## src/rtl/systolic_controller.sv

```systemverilog
`default_nettype none
// ============================================================================
//  Module      : systolic_controller
//  Description : Sequencer for an N x N output-stationary systolic MAC array.
//                Clears the accumulators, streams skewed A-row / B-column
//                operands from the operand buffers, waits for the wavefront
//                to drain and pulses done when every accumulator is final.
//  Revision    : 1.0  initial release
// ============================================================================
module systolic_controller #(
   parameter int DATA_WIDTH = 8,
   parameter int N          = 4,
   parameter int K_MAX      = 16,
   localparam int K_W       = $clog2(K_MAX + 1)
) (
   input  logic                    clk,
   input  logic                    reset,
   input  logic                    start,
   input  logic [K_W-1:0]          k_len,
   output logic                    busy,
   output logic                    done,
   output logic                    array_clear,
   output logic [N-1:0]            rd_en,
   output logic [N*K_W-1:0]        rd_addr,
   input  logic [N*DATA_WIDTH-1:0] a_rd_data,
   input  logic [N*DATA_WIDTH-1:0] b_rd_data,
   output logic [N*DATA_WIDTH-1:0] a_feed,
   output logic [N*DATA_WIDTH-1:0] b_feed
);

   // Step counter must hold the last feed step (K_MAX+N-2) and the drain count (N).
   localparam int c_t_w = $clog2(K_MAX + N + 1);

   typedef enum logic [2:0] {
      S_IDLE  = 3'd0,
      S_CLEAR = 3'd1,
      S_FEED  = 3'd2,
      S_DRAIN = 3'd3,
      S_DONE  = 3'd4
   } state_t;

   state_t                  r_state;
   state_t                  w_state_nxt;
   logic [c_t_w-1:0]        r_t;
   logic [c_t_w-1:0]        w_t_nxt;
   logic [K_W-1:0]          r_k;
   logic [K_W-1:0]          w_k_nxt;
   logic [K_W-1:0]          w_k_sat;

   logic                    r_busy;
   logic                    r_done;
   logic                    r_clear;
   logic [N-1:0]            r_rd_en;
   logic [N*K_W-1:0]        r_rd_addr;
   logic [N-1:0]            w_rd_en;
   logic [N*K_W-1:0]        w_rd_addr;
   logic [N*DATA_WIDTH-1:0] r_a_feed;
   logic [N*DATA_WIDTH-1:0] r_b_feed;

   // Oversized inner dimensions are clamped to what the buffers can hold.
   assign w_k_sat = (k_len > K_W'(K_MAX)) ? K_W'(K_MAX) : k_len;

   // State, step counter and latched inner dimension.
   always_ff @(posedge clk or negedge reset) begin
      if (!reset) begin
         r_state <= S_IDLE;
         r_t     <= '0;
         r_k     <= '0;
      end else begin
         r_state <= w_state_nxt;
         r_t     <= w_t_nxt;
         r_k     <= w_k_nxt;
      end
   end

   // Next-state, next-step and k latch; start is only looked at in IDLE.
   always_comb begin
      w_state_nxt = r_state;
      w_t_nxt     = r_t;
      w_k_nxt     = r_k;
      case (r_state)
         S_IDLE: begin
            if (start) begin
               w_state_nxt = S_CLEAR;
               w_k_nxt     = w_k_sat;
               w_t_nxt     = '0;
            end
         end
         S_CLEAR: begin
            w_t_nxt     = '0;
            w_state_nxt = (r_k == '0) ? S_DRAIN : S_FEED;
         end
         S_FEED: begin
            // Last step is t = k+N-2, i.e. t+1 == k+N-1.
            if ((r_t + c_t_w'(1)) == (c_t_w'(r_k) + c_t_w'(N - 1))) begin
               w_state_nxt = S_DRAIN;
               w_t_nxt     = '0;
            end else begin
               w_t_nxt = r_t + c_t_w'(1);
            end
         end
         S_DRAIN: begin
            // N+1 cycles: buffer latency, N-1 hops, final accumulate.
            if (r_t == c_t_w'(N)) begin
               w_state_nxt = S_DONE;
               w_t_nxt     = '0;
            end else begin
               w_t_nxt = r_t + c_t_w'(1);
            end
         end
         S_DONE: begin
            w_state_nxt = S_IDLE;
            w_t_nxt     = '0;
         end
         default: begin
            w_state_nxt = S_IDLE;
            w_t_nxt     = '0;
         end
      endcase
   end

   // Lane read decode for the upcoming step: lane i is skewed by i cycles.
   always_comb begin
      w_rd_en   = '0;
      w_rd_addr = '0;
      for (int i = 0; i < N; i++) begin
         if ((w_state_nxt == S_FEED) &&
             (w_t_nxt >= c_t_w'(i)) &&
             ((w_t_nxt - c_t_w'(i)) < c_t_w'(w_k_nxt))) begin
            w_rd_en[i]               = 1'b1;
            w_rd_addr[i*K_W +: K_W]  = K_W'(w_t_nxt - c_t_w'(i));
         end
      end
   end

   // Control outputs are registered from the next-state decode so they are
   // glitch-free and settled well before the array samples on the falling edge.
   always_ff @(posedge clk or negedge reset) begin
      if (!reset) begin
         r_busy    <= 1'b0;
         r_done    <= 1'b0;
         r_clear   <= 1'b0;
         r_rd_en   <= '0;
         r_rd_addr <= '0;
      end else begin
         r_busy    <= (w_state_nxt != S_IDLE);
         r_done    <= (w_state_nxt == S_DONE);
         r_clear   <= (w_state_nxt == S_CLEAR);
         r_rd_en   <= w_rd_en;
         r_rd_addr <= w_rd_addr;
      end
   end

   // Operand feed registers: buffer data returned for an enabled lane is
   // captured at the end of the read cycle, all other lanes inject zeros.
   always_ff @(posedge clk or negedge reset) begin
      if (!reset) begin
         r_a_feed <= '0;
         r_b_feed <= '0;
      end else begin
         for (int i = 0; i < N; i++) begin
            r_a_feed[i*DATA_WIDTH +: DATA_WIDTH] <= r_rd_en[i] ? a_rd_data[i*DATA_WIDTH +: DATA_WIDTH] : '0;
            r_b_feed[i*DATA_WIDTH +: DATA_WIDTH] <= r_rd_en[i] ? b_rd_data[i*DATA_WIDTH +: DATA_WIDTH] : '0;
         end
      end
   end

   assign busy        = r_busy;
   assign done        = r_done;
   assign array_clear = r_clear;
   assign rd_en       = r_rd_en;
   assign rd_addr     = r_rd_addr;
   assign a_feed      = r_a_feed;
   assign b_feed      = r_b_feed;

endmodule
`default_nettype wire
```

## config.mk

```make
export PLATFORM = ihp-sg13g2
export DESIGN_NAME = systolic_controller
export DESIGN_NICKNAME = d
export VERILOG_FILES = /design/src/rtl/systolic_controller.sv
export SDC_FILE = /design/constraint.sdc
export NUM_CORES = 1
export LEC_CHECK = 0
export ABC_AREA = 1
export ABC_CLOCK_PERIOD_IN_PS = 2700
export BUFFER_PORTS_ARGS = -buffer_cell sg13g2_buf_2
export CAP_MARGIN = 0
export CORE_MARGIN = 35
export CORE_UTILIZATION = 50
export DETAILED_ROUTE_END_ITERATION = 16
export PLACE_DENSITY = 0.92
export SYNTH_ARGS = -nofsm -noshare
export SYNTH_HDL_FRONTEND = slang
export SYNTH_SLANG_ARGS = --single-unit
```

## constraint.sdc

```tcl
create_clock -name clk -period 2.7 [get_ports clk]
set_input_delay 0.27 -clock clk [delete_from_list [all_inputs] [get_ports clk]]
set_output_delay 0.27 -clock clk [all_outputs]
set_load 0.01 [all_outputs]
```

* Word level (Yosys, flattened, before mapping)
Cells that the tools add are included.
Word-level totals: bits in registers 104, output and inout bits 91, word-level logic and storage cells 69
Cells by class: $add $sub $neg 5, $lt $le $gt $ge 8, equal/unequal tests 8, muxes and demuxes 28, reduce and logical (&&, ||, !) cells 10
Operator list (number):
- $mux W8 | 8
- $mux W5 | 10
- $lt A5 B5 Y1 | 4
- $pmux W5 S3 | 1
- $pmux W3 S4 | 1
- $ge A5 B2 Y1 const B | 2
- $sub A5 B2 Y5 const B | 2
- $eq A3 B2 Y1 const B | 3
- $mux W3 | 3
- $logic_and A1 B1 Y1 | 7
- $eq A3 B1 Y1 const B | 2
- $add A5 B1 Y5 const B | 1
- $add A5 B2 Y5 const B | 1
- $eq A5 B3 Y1 const B | 1
- $eq A5 B5 Y1 | 1
- $ge A5 B1 Y1 const B | 1
- $gt A5 B5 Y1 const B | 1
- $logic_not A5 Y1 | 1
- $mux W1 | 5
- $sub A5 B1 Y5 const B | 1
- $eq A3 B3 Y1 const B | 1
- $logic_not A3 Y1 | 1
- $reduce_bool A3 Y1 | 1

* Longest topological paths before layout
Gate-level depths: netlist of the first run.
depth in word-level cells 8, depth in mapped cells 25, gate-level depth less buffers 25

* Least setup slack after synthesis of the first run
No wires, ideal clock.
path kind reg-to-reg, start reg r_t[0], end reg r_rd_addr[15], in the netlist rd_addr[15], data arrival time 1618 ps, data required time 2573 ps, slack 954 ps, cell stages (with the launch flop) 20, path buffers 0, period minus slack after synthesis 1746 ps, cells stage by stage dfrbpq_1 nand2_2 xnor2_1 nand2_1 nand3_1 nor2_2 nand2_2 nand2_2 nand2_2 nand2_2 nand2_2 nand2_2 nand3_1 nand2_2 nand2_1 a21oi_1 nand2_1 nand2_2 nand3_1 nor2b_1
Between the ends: cells in the longest elaborated chain, start to end 8, elaborated cells on any way between the ends 17, those cells by class add/sub: 2; order compare: 2; eq/ne: 3; mux: 8; reduce/logical: 2
Ends and longest elaborated chain:
- start: declaration | line 44 | logic [c_t_w-1:0] r_t;
- start signal: assignment | line 71 | r_t <= w_t_nxt;
- $add A5 B1 Y5 | line 95, 99, 108
- $eq A5 B5 Y1 | line 95 | if ((r_t + c_t_w'(1)) == (c_t_w'(r_k) + c_t_w'(N - 1))) begin
- $mux W5 | line 95
- $pmux W5 S3 (*) | line 81 | case (r_state)
- via w_t_nxt[1] | line 45 | logic [c_t_w-1:0] w_t_nxt;
- $sub A5 B2 Y5 or $ge A5 B2 Y1 (tied branches) | line 129, 128
- $lt A5 B5 Y1 or $logic_and A1 B1 Y1 (tied branches) | line 129, 127
- $logic_and A1 B1 Y1 (*) | line 128 | (w_t_nxt >= c_t_w'(i)) &&
- $mux W5 (*) | line 127 | if ((w_state_nxt == S_FEED) &&
- via w_rd_addr[15] | line 56 | logic [N*K_W-1:0] w_rd_addr;
- end signal: assignment | line 150 | r_rd_addr <= w_rd_addr;
- end: declaration | line 54 | logic [N*K_W-1:0] r_rd_addr;
The timed path passes the listed nets; every way through them passes the cells marked *.

* Final worst setup path of the first run
start reg r_t[0], end reg r_rd_addr[18], in the netlist rd_addr[18]
Between the ends: cells in the longest elaborated chain, start to end 8, elaborated cells on any way between the ends 17, those cells by class add/sub: 2; order compare: 2; eq/ne: 3; mux: 8; reduce/logical: 2
Ends and longest elaborated chain (line):
- $add A5 B1 Y5 | 95, 99, 108
- $eq A5 B5 Y1 | 95
- $mux W5 | 95
- $pmux W5 S3 (*) | 81
- via w_t_nxt[2] | 45
- $sub A5 B2 Y5 or $ge A5 B2 Y1 (tied branches) | 129, 131, 128
- $lt A5 B5 Y1 or $logic_and A1 B1 Y1 (tied branches) | 129, 127
- $logic_and A1 B1 Y1 | 128
- $mux W5 (*) | 127
- via w_rd_addr[18] | 56
Marks and branches as above.

==> flow_summary.toml, run 1 <==
[synthesis]
synth_area_um2 = 7735
yosys.cell_types.count = 26
yosysMostFrequentCell = "nand2_1"
synth_common_cells = "nand2_1 (112), dfrbpq_1 (103), inv_1 (94)"
avgSynthCellArea_um2 = 17.19
yosysTopAreaCell = "dfrbpq_1"
synth_flop_cell = "dfrbpq_1"
ys_seq_area_share_pct = 65.24
synth_top_area_share_pct = 65.24
synthCells = 450
synthTopCellsByArea = "dfrbpq_1 (65%), nand2_1 (11%), inv_1 (6.6%)"
syn_nets = 522
ys_seq_elements = 103
yosysWarningCount = 1

[final_layout]
num_antenna_cells = 0
stdcell_count = 657
areaGrowthSynthToFinish_pct = 26.48
multi_input_area_um2 = 2101
drive_gt1_share_pct = 31.96
seq_area_um2 = 5046
num-nets-final = 722
num-fill-cells = 711

[pwr]
p_leak_nw = 396.4
swShare_pct = 28.23
power_mw = 4.793
combPwrFrac_pct = 30.2
p_int_mw = 3.440
pwr-share-clk_pct = 17.0
p_per_area_nw_per_um2 = 490.0
seq_power_share_pct = 52.8
vdd_ir_drop_max_v = 0.01171
power.switching_mw = 1.353

[drt]
vias_per_cell = 5.335
firstDrtPassIters = 4
num_vias = 3505
drtAntennaViolNets = 0
wl_um = 19210
wl_per_cell_um = 29.24
drc = 0
initialDrtViolationCount = 170

[setup_path]
worstSetupStartpoint = "r_t[0]"
r2r-start = "r_t[0]"
worstPathMaxFanout = 8
worstPathArrival_ps = 2400
critPathRequiredTime_ps = 2900
end_kind = "register"
start_kind = "register"
path_class = "reg2reg"

[cts]
root_buffer = "buf_4"
clk_latency_ps = 330
ctsHoldBuffers = 0
clk_path_buf_depth = 2
cts_tree = "done"
cts.htree.levels = 4
cts_setup_buffers = 0
clock-sinks = 103
ctsResizeCount = 0
clkTransAtPathRegs_ps = 40
cts_buffers = 17

[placement]
dp_cells = 631
post-dp-hpwl_um = 16270
globalplace.congestion = 0.6067
pre_cts_ws_ps = 557.7
portBuffers = 162

[grt]
grt_pass1_wl_um = 26520
grt_max_degree = 17
antenna_found_initial = 0
gr-total-overflow = 0
grt_pass1_vias = 3461
track_usage_pct = 6.504

[sta]
fin_skew_ps = 4.103
drv_slew = 0
rsz0062_at_grt = "false"
setup_ws_ps = 501.3
hold_violations = 0
fin_tns_setup_ps = 0
timing.final.crit_share_pct = 81.44
drv_fanout = 1
relSlewSlack_pct = 85.08
period_minus_slack_ps = 2199
setup_viol = 0
fmax_ghz = 0.4548
worst_pin_slew_ps = 374.1

[floorplan]
fp.coreArea_um2 = 15040
pin_count = 163
row_count = 32
taps = 0
die_area_um2 = 37780
die_width_um = 194.4
die_h_um = 194.4
initial_utilization_pct = 51.44

[run_status]
violations = "max-fanout violations"
status = "finished, violations left"

[hold_path]
holdCritPathClass = "in2reg"
holdCritStartpoint = "b_rd_data[14]"

[run]
drv_cap = 0
-- through the flow --
stage / hold slack [ps] / utilization, % / cell area [um^2]
final: 79.00 / 65.06 / 9783
after global routing: 46.67 / 65.06 / 9783
after CTS: 63.38 / 65.06 / 9783
after detailed placement: 290.6 / 62.13 / 9342
after global placement: 284.1 / 62.13 / 9342
after floorplan: 304.2 / - / 7735
-- flip-flops by register name, indices dropped and copies added (netlist names) --
register / cells
a_feed: 32
array_clear: 1
r_state: 2
r_t: 5
busy: 1
done: 1
b_feed: 32
rd_addr: 20
r_k: 5
rd_en: 4
-- final timing paths --
kind | endpoint | slack (ps) | cells after the start
worst max-delay path | rd_addr[18] | 500 | 20
worst min-delay path | b_feed[14] | 80 | 3
worst max register to register | rd_addr[18] | 500 | 20
worst min register to register | a_feed[29] | 300 | 2
max in group asynchronous | b_feed[14] | 1740 | 4
min in group asynchronous | a_feed[30] | 160 | 1
-- power by group through the flow --
stage	sequential, mW	clock [mW]	combinational [mW]
4_1_cts	2.53	0.835	1.44
6_report	2.53	0.815	1.45
2_1_floorplan	2.59	0	0.915
3_3_place_gp	2.55	0	1.38
5_1_grt	2.55	0.895	1.60
3_5_place_dp	2.55	0	1.43
-- cell type report --
type / instances / share of cell area (%)
Sequential cell: 103 / 51.58
Clock buffer: 17 / 4.006
Multi-Input combinational cell: 243 / 21.48
Inverter: 98 / 5.564
Timing Repair Buffer: 187 / 16.88
Clock inverter: 9 / 0.5007
-- cells in the final DEF, fill, tap and decap left out, drive strengths merged --
cell / synthesis / routed
nand3b: 1 / 1
dfrbpq: 103 / 103
a21o: 2 / 2
nand2: 131 / 131
a221oi: 1 / 1
nand3: 20 / 20
o21ai: 5 / 5
nand2b: 3 / 3
nor3: 6 / 6
a21oi: 8 / 8
a22oi: 7 / 7
xnor2: 9 / 9
inv: 98 / 107
nand4: 4 / 4
buf: 6 / 204
nor2: 34 / 34
nor2b: 11 / 11
xor2: 1 / 1
-- worst max-delay path, cell delays in order (launching register included) --
cell	delay [ps]
dfrbpq_1	250
nand2_2	120
xnor2_1	150
nand2_1	60
nand3_1	100
nor2_2	110
nand2_2	70
nand2_2	50
nand2_2	60
nand2_2	40
nand2_2	50
buf_1	150
inv_4	70
nand3_1	190
nand2_2	80
nand2_1	60
a21oi_1	70
nand2_1	80
nand2_2	40
nand3_1	170
nor2b_1	100
-- cell families after synthesis --
family,after synthesis,synth area share (%)
simple gates,210,22.19
xor+xnor,10,1.877
compound gates,23,3.093
buf+inv,104,7.601
flops,103,65.24
-- per-layer routing --
metal   global-route usage (%)  wire length [um]  vias to the layer above
Metal3                   10.35              8495                       76
Metal5                       0                 0                        -
Metal1                       -                 -                     1834
Metal4                  0.1059               547                        0
Metal2                   16.18             10170                     1595
Power figures use the tool's default switching activity.
==> run 2: changes to the inputs <==
Settings changed: ABC_CLOCK_PERIOD_IN_PS 2700 to 1990, CORE_UTILIZATION 50 to 45, PLACE_DENSITY 0.92 to 0.88.
Clock period 2.7 ns to 1.99 ns, I/O delays scaled along.
==> flow_summary.toml, run 2 (same netlist as run 1, synthesis figures left out) <==
[drt]
wl_um = 23760
num_vias = 4251
wl_per_cell_um = 31.10
vias_per_cell = 5.564
drtAntennaViolNets = 0
initialDrtViolationCount = 309
firstDrtPassIters = 4
drc = 0

[sta]
fin_tns_setup_ps = -1807
worst_pin_slew_ps = 346.2
setup_ws_ps = -156.8
drv_fanout = 1
hold_slack_ps = 10.70
fin_skew_ps = 5.161
rsz0062_at_grt = "true"
fmax_ghz = 0.4658
period_minus_slack_ps = 2147
timing.final.crit_share_pct = 107.9
drv_slew = 0
hold_violations = 0
relSlewSlack_pct = 86.19
setup_viol = 17

[cts]
clkTransAtPathRegs_ps = 40
cts.htree.levels = 4
cts_buffers = 17
root_buffer = "buf_4"
clk_path_buf_depth = 2
clk_latency_ps = 330
clock-sinks = 103
cts_tree = "done"

[final_layout]
num-nets-final = 829
num_antenna_cells = 0
areaGrowthSynthToFinish_pct = 44.05
mostFrequentLayoutCells = "buf_2 (170), dfrbpq_1 (101), inv_1 (100), nand2_1 (99), buf_1 (74)"
fin_util_pct = 68.17
stdcell_count = 764
layout_commonest_cell = "buf_2"
drive_gt1_share_pct = 32.72
fin_area_um2 = 11140
num-fill-cells = 674

[placement]
pre_cts_ws_ps = -67.86
post-dp-hpwl_um = 16320
place_area_um2 = 9446
globalplace.congestion = 0.6044
portBuffers = 162
dp_cells = 645

[floorplan]
row_count = 33
die_width_um = 201.1
fp.coreArea_um2 = 16350
die_area_um2 = 40440
die_h_um = 201.1
initial_utilization_pct = 47.32
pin_count = 163
taps = 0

[grt]
antenna_found_initial = 0
grt_max_degree = 17
track_usage_pct = 6.695
gr-total-overflow = 0
grt_pass1_wl_um = 29420
grt_pass1_vias = 3814

[setup_path]
worstPathMaxFanout = 5
path_class = "reg2reg"
start_kind = "register"
end_kind = "register"
worstPathArrival_ps = 2360
critPathRequiredTime_ps = 2200

[run_status]
violations = "max-fanout violations, negative setup slack"
status = "finished, violations left"

[pwr]
power_mw = 7.238
p_per_area_nw_per_um2 = 649.6
vdd_ir_drop_max_v = 0.01423
p_leak_nw = 429.3

[run]
drv_cap = 0

[hold_path]
holdCritPathClass = "in2reg"
==> run 2: per-layer routing <==
layer   vias to the layer above  GRT usage (%)  wire length [um]
Metal3                      268          9.974              9279
Metal2                     1928          17.43             12620
Metal5                        -              0                 9
Metal4                        4         0.1864              1850
Metal1                     2051              -                 -
==> run 2: final cells by class <==
cell class | instances | area [um^2] | area share (%)
timing repair buffer | 294 | 2903 | 26.05
inverter | 98 | 549.8 | 4.934
sequential | 103 | 5049 | 45.32
multi-input combinational | 243 | 2199 | 19.74
clock inverter | 9 | 48.99 | 0.4397
clock buffer | 17 | 391.9 | 3.517
==> run 2: path summary, 6_finish.rpt <==
kind / from / endpoint / slack (ps) / depth (start not counted)
min: a_rd_data[5] / a_feed[5] / 10 / 3
max reg2reg: r_t[1] / rd_addr[10] / -160 / 22
max: r_t[1] / rd_addr[10] / -160 / 22
min in group asynchronous: reset / a_feed[20] / 100 / 1
max in group asynchronous: reset / rd_addr[1] / 1250 / 4
min reg2reg: rd_en[0] / a_feed[5] / 280 / 2
==> run 2: critical path, stage by stage, from the launching register on <==
cell and delay [ps]:
dfrbpq_2 210, nand2_2 90, nor2_2 100, nand2_2 90, nand2_2 60, nand2_2 70
inv_2 40, nand2_2 50, nand2_2 50, nand2_2 60, nand2_2 50, nand2_2 90
nand2_2 50, nand2_2 100, buf_8 110, nor2_2 100, xnor2_1 120, a21oi_1 120
nand2_1 80, nand3_1 70, nand3_1 130, buf_2 140, nor2_2 60
==> run 2: timing repair <==
action / CTS / global route
hold endpoints to repair: 28 / 21
hold buffers: 28 / 21
pin swaps: 1 / 16
setup buffers: 7 / 39
setup endpoints to repair: 12 / 24
resized for setup: 2 / 36
==> run 2: where the power goes <==
group / switching, mW / internal [mW]
clock: 0.514 / 0.620
sequential: 0.111 / 3.32
combinational: 1.60 / 1.07
total: 2.22 / 5.02
==> run 3: changes to the inputs <==
Settings changed: SETUP_SLACK_MARGIN set to 0.02.
==> flow_summary.toml, run 3 (same netlist as run 1, synthesis figures left out) <==
[setup_path]
start_kind = "register"
worstPathMaxFanout = 5
r2r-start = "r_t[1]"
worstPathArrival_ps = 2330
critPathRequiredTime_ps = 2200
max_stage_delay_ps = 210
cp_slowest_cell = "dfrbpq_2"
worstSetupStartpoint = "r_t[1]"
path_class = "reg2reg"
end_kind = "register"
cp_cell_sequence = "buf_1, nand3_1, nand2_1, nand2_2, xnor2_1, nor2_2, nand2_2, nand2_2, nand2_2, nand2_2, nand2_2, buf_4, nor2_2, buf_1, nor2b_2, nand2_1, nand3_1, nand2_1, nand3_1, nand3_1, buf_1, nor2_1"
cpMostUsedCell = "nand2_2"

[pwr]
swShare_pct = 30.51
power.switching_mw = 2.208
seq_power_share_pct = 47.5
p_leak_nw = 430.8
vdd_ir_drop_max_v = 0.01984
pwr-share-clk_pct = 15.8
p_int_mw = 5.027
p_per_area_nw_per_um2 = 650.6
combPwrFrac_pct = 36.7

[cts]
clkTransAtPathRegs_ps = 40
clk_path_buf_depth = 2
clk_latency_ps = 340
cts_tree = "done"
cts.htree.levels = 4
root_buffer = "buf_4"
cts_buffers = 17
clock-sinks = 103

[floorplan]
row_count = 33
pin_count = 163
initial_utilization_pct = 47.32
fp.coreArea_um2 = 16350
die_area_um2 = 40440
die_h_um = 201.1
die_width_um = 201.1
taps = 0

[sta]
setup_ws_ps = -129.3
fin_tns_setup_ps = -1539
relSlewSlack_pct = 86.42
drv_fanout = 1
period_minus_slack_ps = 2119
drv_slew = 0
rsz0062_at_grt = "true"
setup_viol = 17
hold_violations = 0
worst_pin_slew_ps = 340.6
fin_skew_ps = 8.675
fmax_ghz = 0.4718
timing.final.crit_share_pct = 106.5

[drt]
drc = 0
drtAntennaViolNets = 0
initialDrtViolationCount = 309
wl_metal3_um = 9312
num_vias = 4309
wl_per_cell_um = 31.67
vias_per_cell = 5.670
wl_metal2_um = 13030
wl_um = 24070
wl_metal4_um = 1712
firstDrtPassIters = 4

[final_layout]
layout_commonest_cell = "buf_2"
num_antenna_cells = 0
drive_gt1_share_pct = 32.89
areaGrowthSynthToFinish_pct = 43.80
multi_input_area_um2 = 2199
seq_area_um2 = 5049
num-fill-cells = 677
mostFrequentLayoutCells = "buf_2 (170), dfrbpq_1 (101), inv_1 (100), nand2_1 (99), buf_1 (70)"
stdcell_count = 760
num-nets-final = 825

[hold_path]
holdCritPathClass = "in2reg"
holdCritStartpoint = "a_rd_data[5]"

[grt]
track_usage_pct = 6.695
grt_max_degree = 17
grt_pass1_wl_um = 29360
antenna_found_initial = 0
gr-total-overflow = 0
grt_pass1_vias = 3821

[run_status]
violations = "max-fanout violations, negative setup slack"
status = "finished, violations left"

[placement]
dp_cells = 645
portBuffers = 162
globalplace.congestion = 0.6044
post-dp-hpwl_um = 16320
pre_cts_ws_ps = -67.86

[run]
drv_cap = 0
-- run 3: per-stage QoR --
step | hold WS, ps | total power, mW | cell area [um^2] | util (%)
2_1_floorplan | 278.4 | 4.749 | 7735 | -
3_3_place_gp | 276.5 | 5.402 | 9446 | 57.79
3_5_place_dp | 274.7 | 5.481 | 9446 | 57.79
4_1_cts | 0.006245 | 6.668 | 10410 | 63.68
5_1_grt | -1.244 | 7.549 | 11120 | 68.04
6_report | 12.89 | 7.236 | 11120 | 68.04
-- run 3: worst paths after layout --
| path | end | slack (ps) | cells past startpoint |
|---|---|---|---|
| setup / recovery | rd_addr[11] | -130 | 22 |
| hold reg to reg | a_feed[5] | 280 | 2 |
| max in group asynchronous | busy | 1240 | 4 |
| setup reg to reg | rd_addr[11] | -130 | 22 |
| min in group asynchronous | a_feed[20] | 100 | 1 |
| hold / removal | a_feed[5] | 10 | 3 |
-- run 3: metal layers --
metal	track usage (%)	share of wire [%]	up-vias
Metal5	0	0.046	-
Metal4	0.4057	7.1	3
Metal2	17.32	54	2046
Metal1	-	-	2043
Metal3	9.888	39	217
-- run 3: worst max-delay path: cells and delay by family (launching register included) --
kind,cells,cell delay [ps]
DFF,1,210
buffers and inverters,4,410
and+or+nand+nor,17,1260
xor gates and xnor gates,1,110
-- run 3: power groups by stage --
| stage | Sequential, mW | Clock (mW) | Combinational, mW |
|---|---|---|---|
| floorplan | 3.51 | 0 | 1.24 |
| global placement | 3.45 | 0 | 1.96 |
| detailed placement | 3.46 | 0 | 2.02 |
| CTS | 3.43 | 1.14 | 2.10 |
| global route | 3.45 | 1.23 | 2.86 |
| finish | 3.44 | 1.15 | 2.65 |
-- run 3: cell type report --
type	count	share of cell area [%]
Clock inverter	9	0.4405
Sequential cell	103	45.40
Timing Repair Buffer	290	25.89
Clock buffer	17	3.524
Multi-Input combinational cell	243	19.77
Inverter	98	4.976
-- run 3: what timing repair did --
item,in CTS,in global routing
pin swaps,1,22
endpoints found under the hold margin,28,19
endpoints found under the setup margin,13,24
hold buffers,28,19
gates resized for setup,3,37
setup buffers,7,39
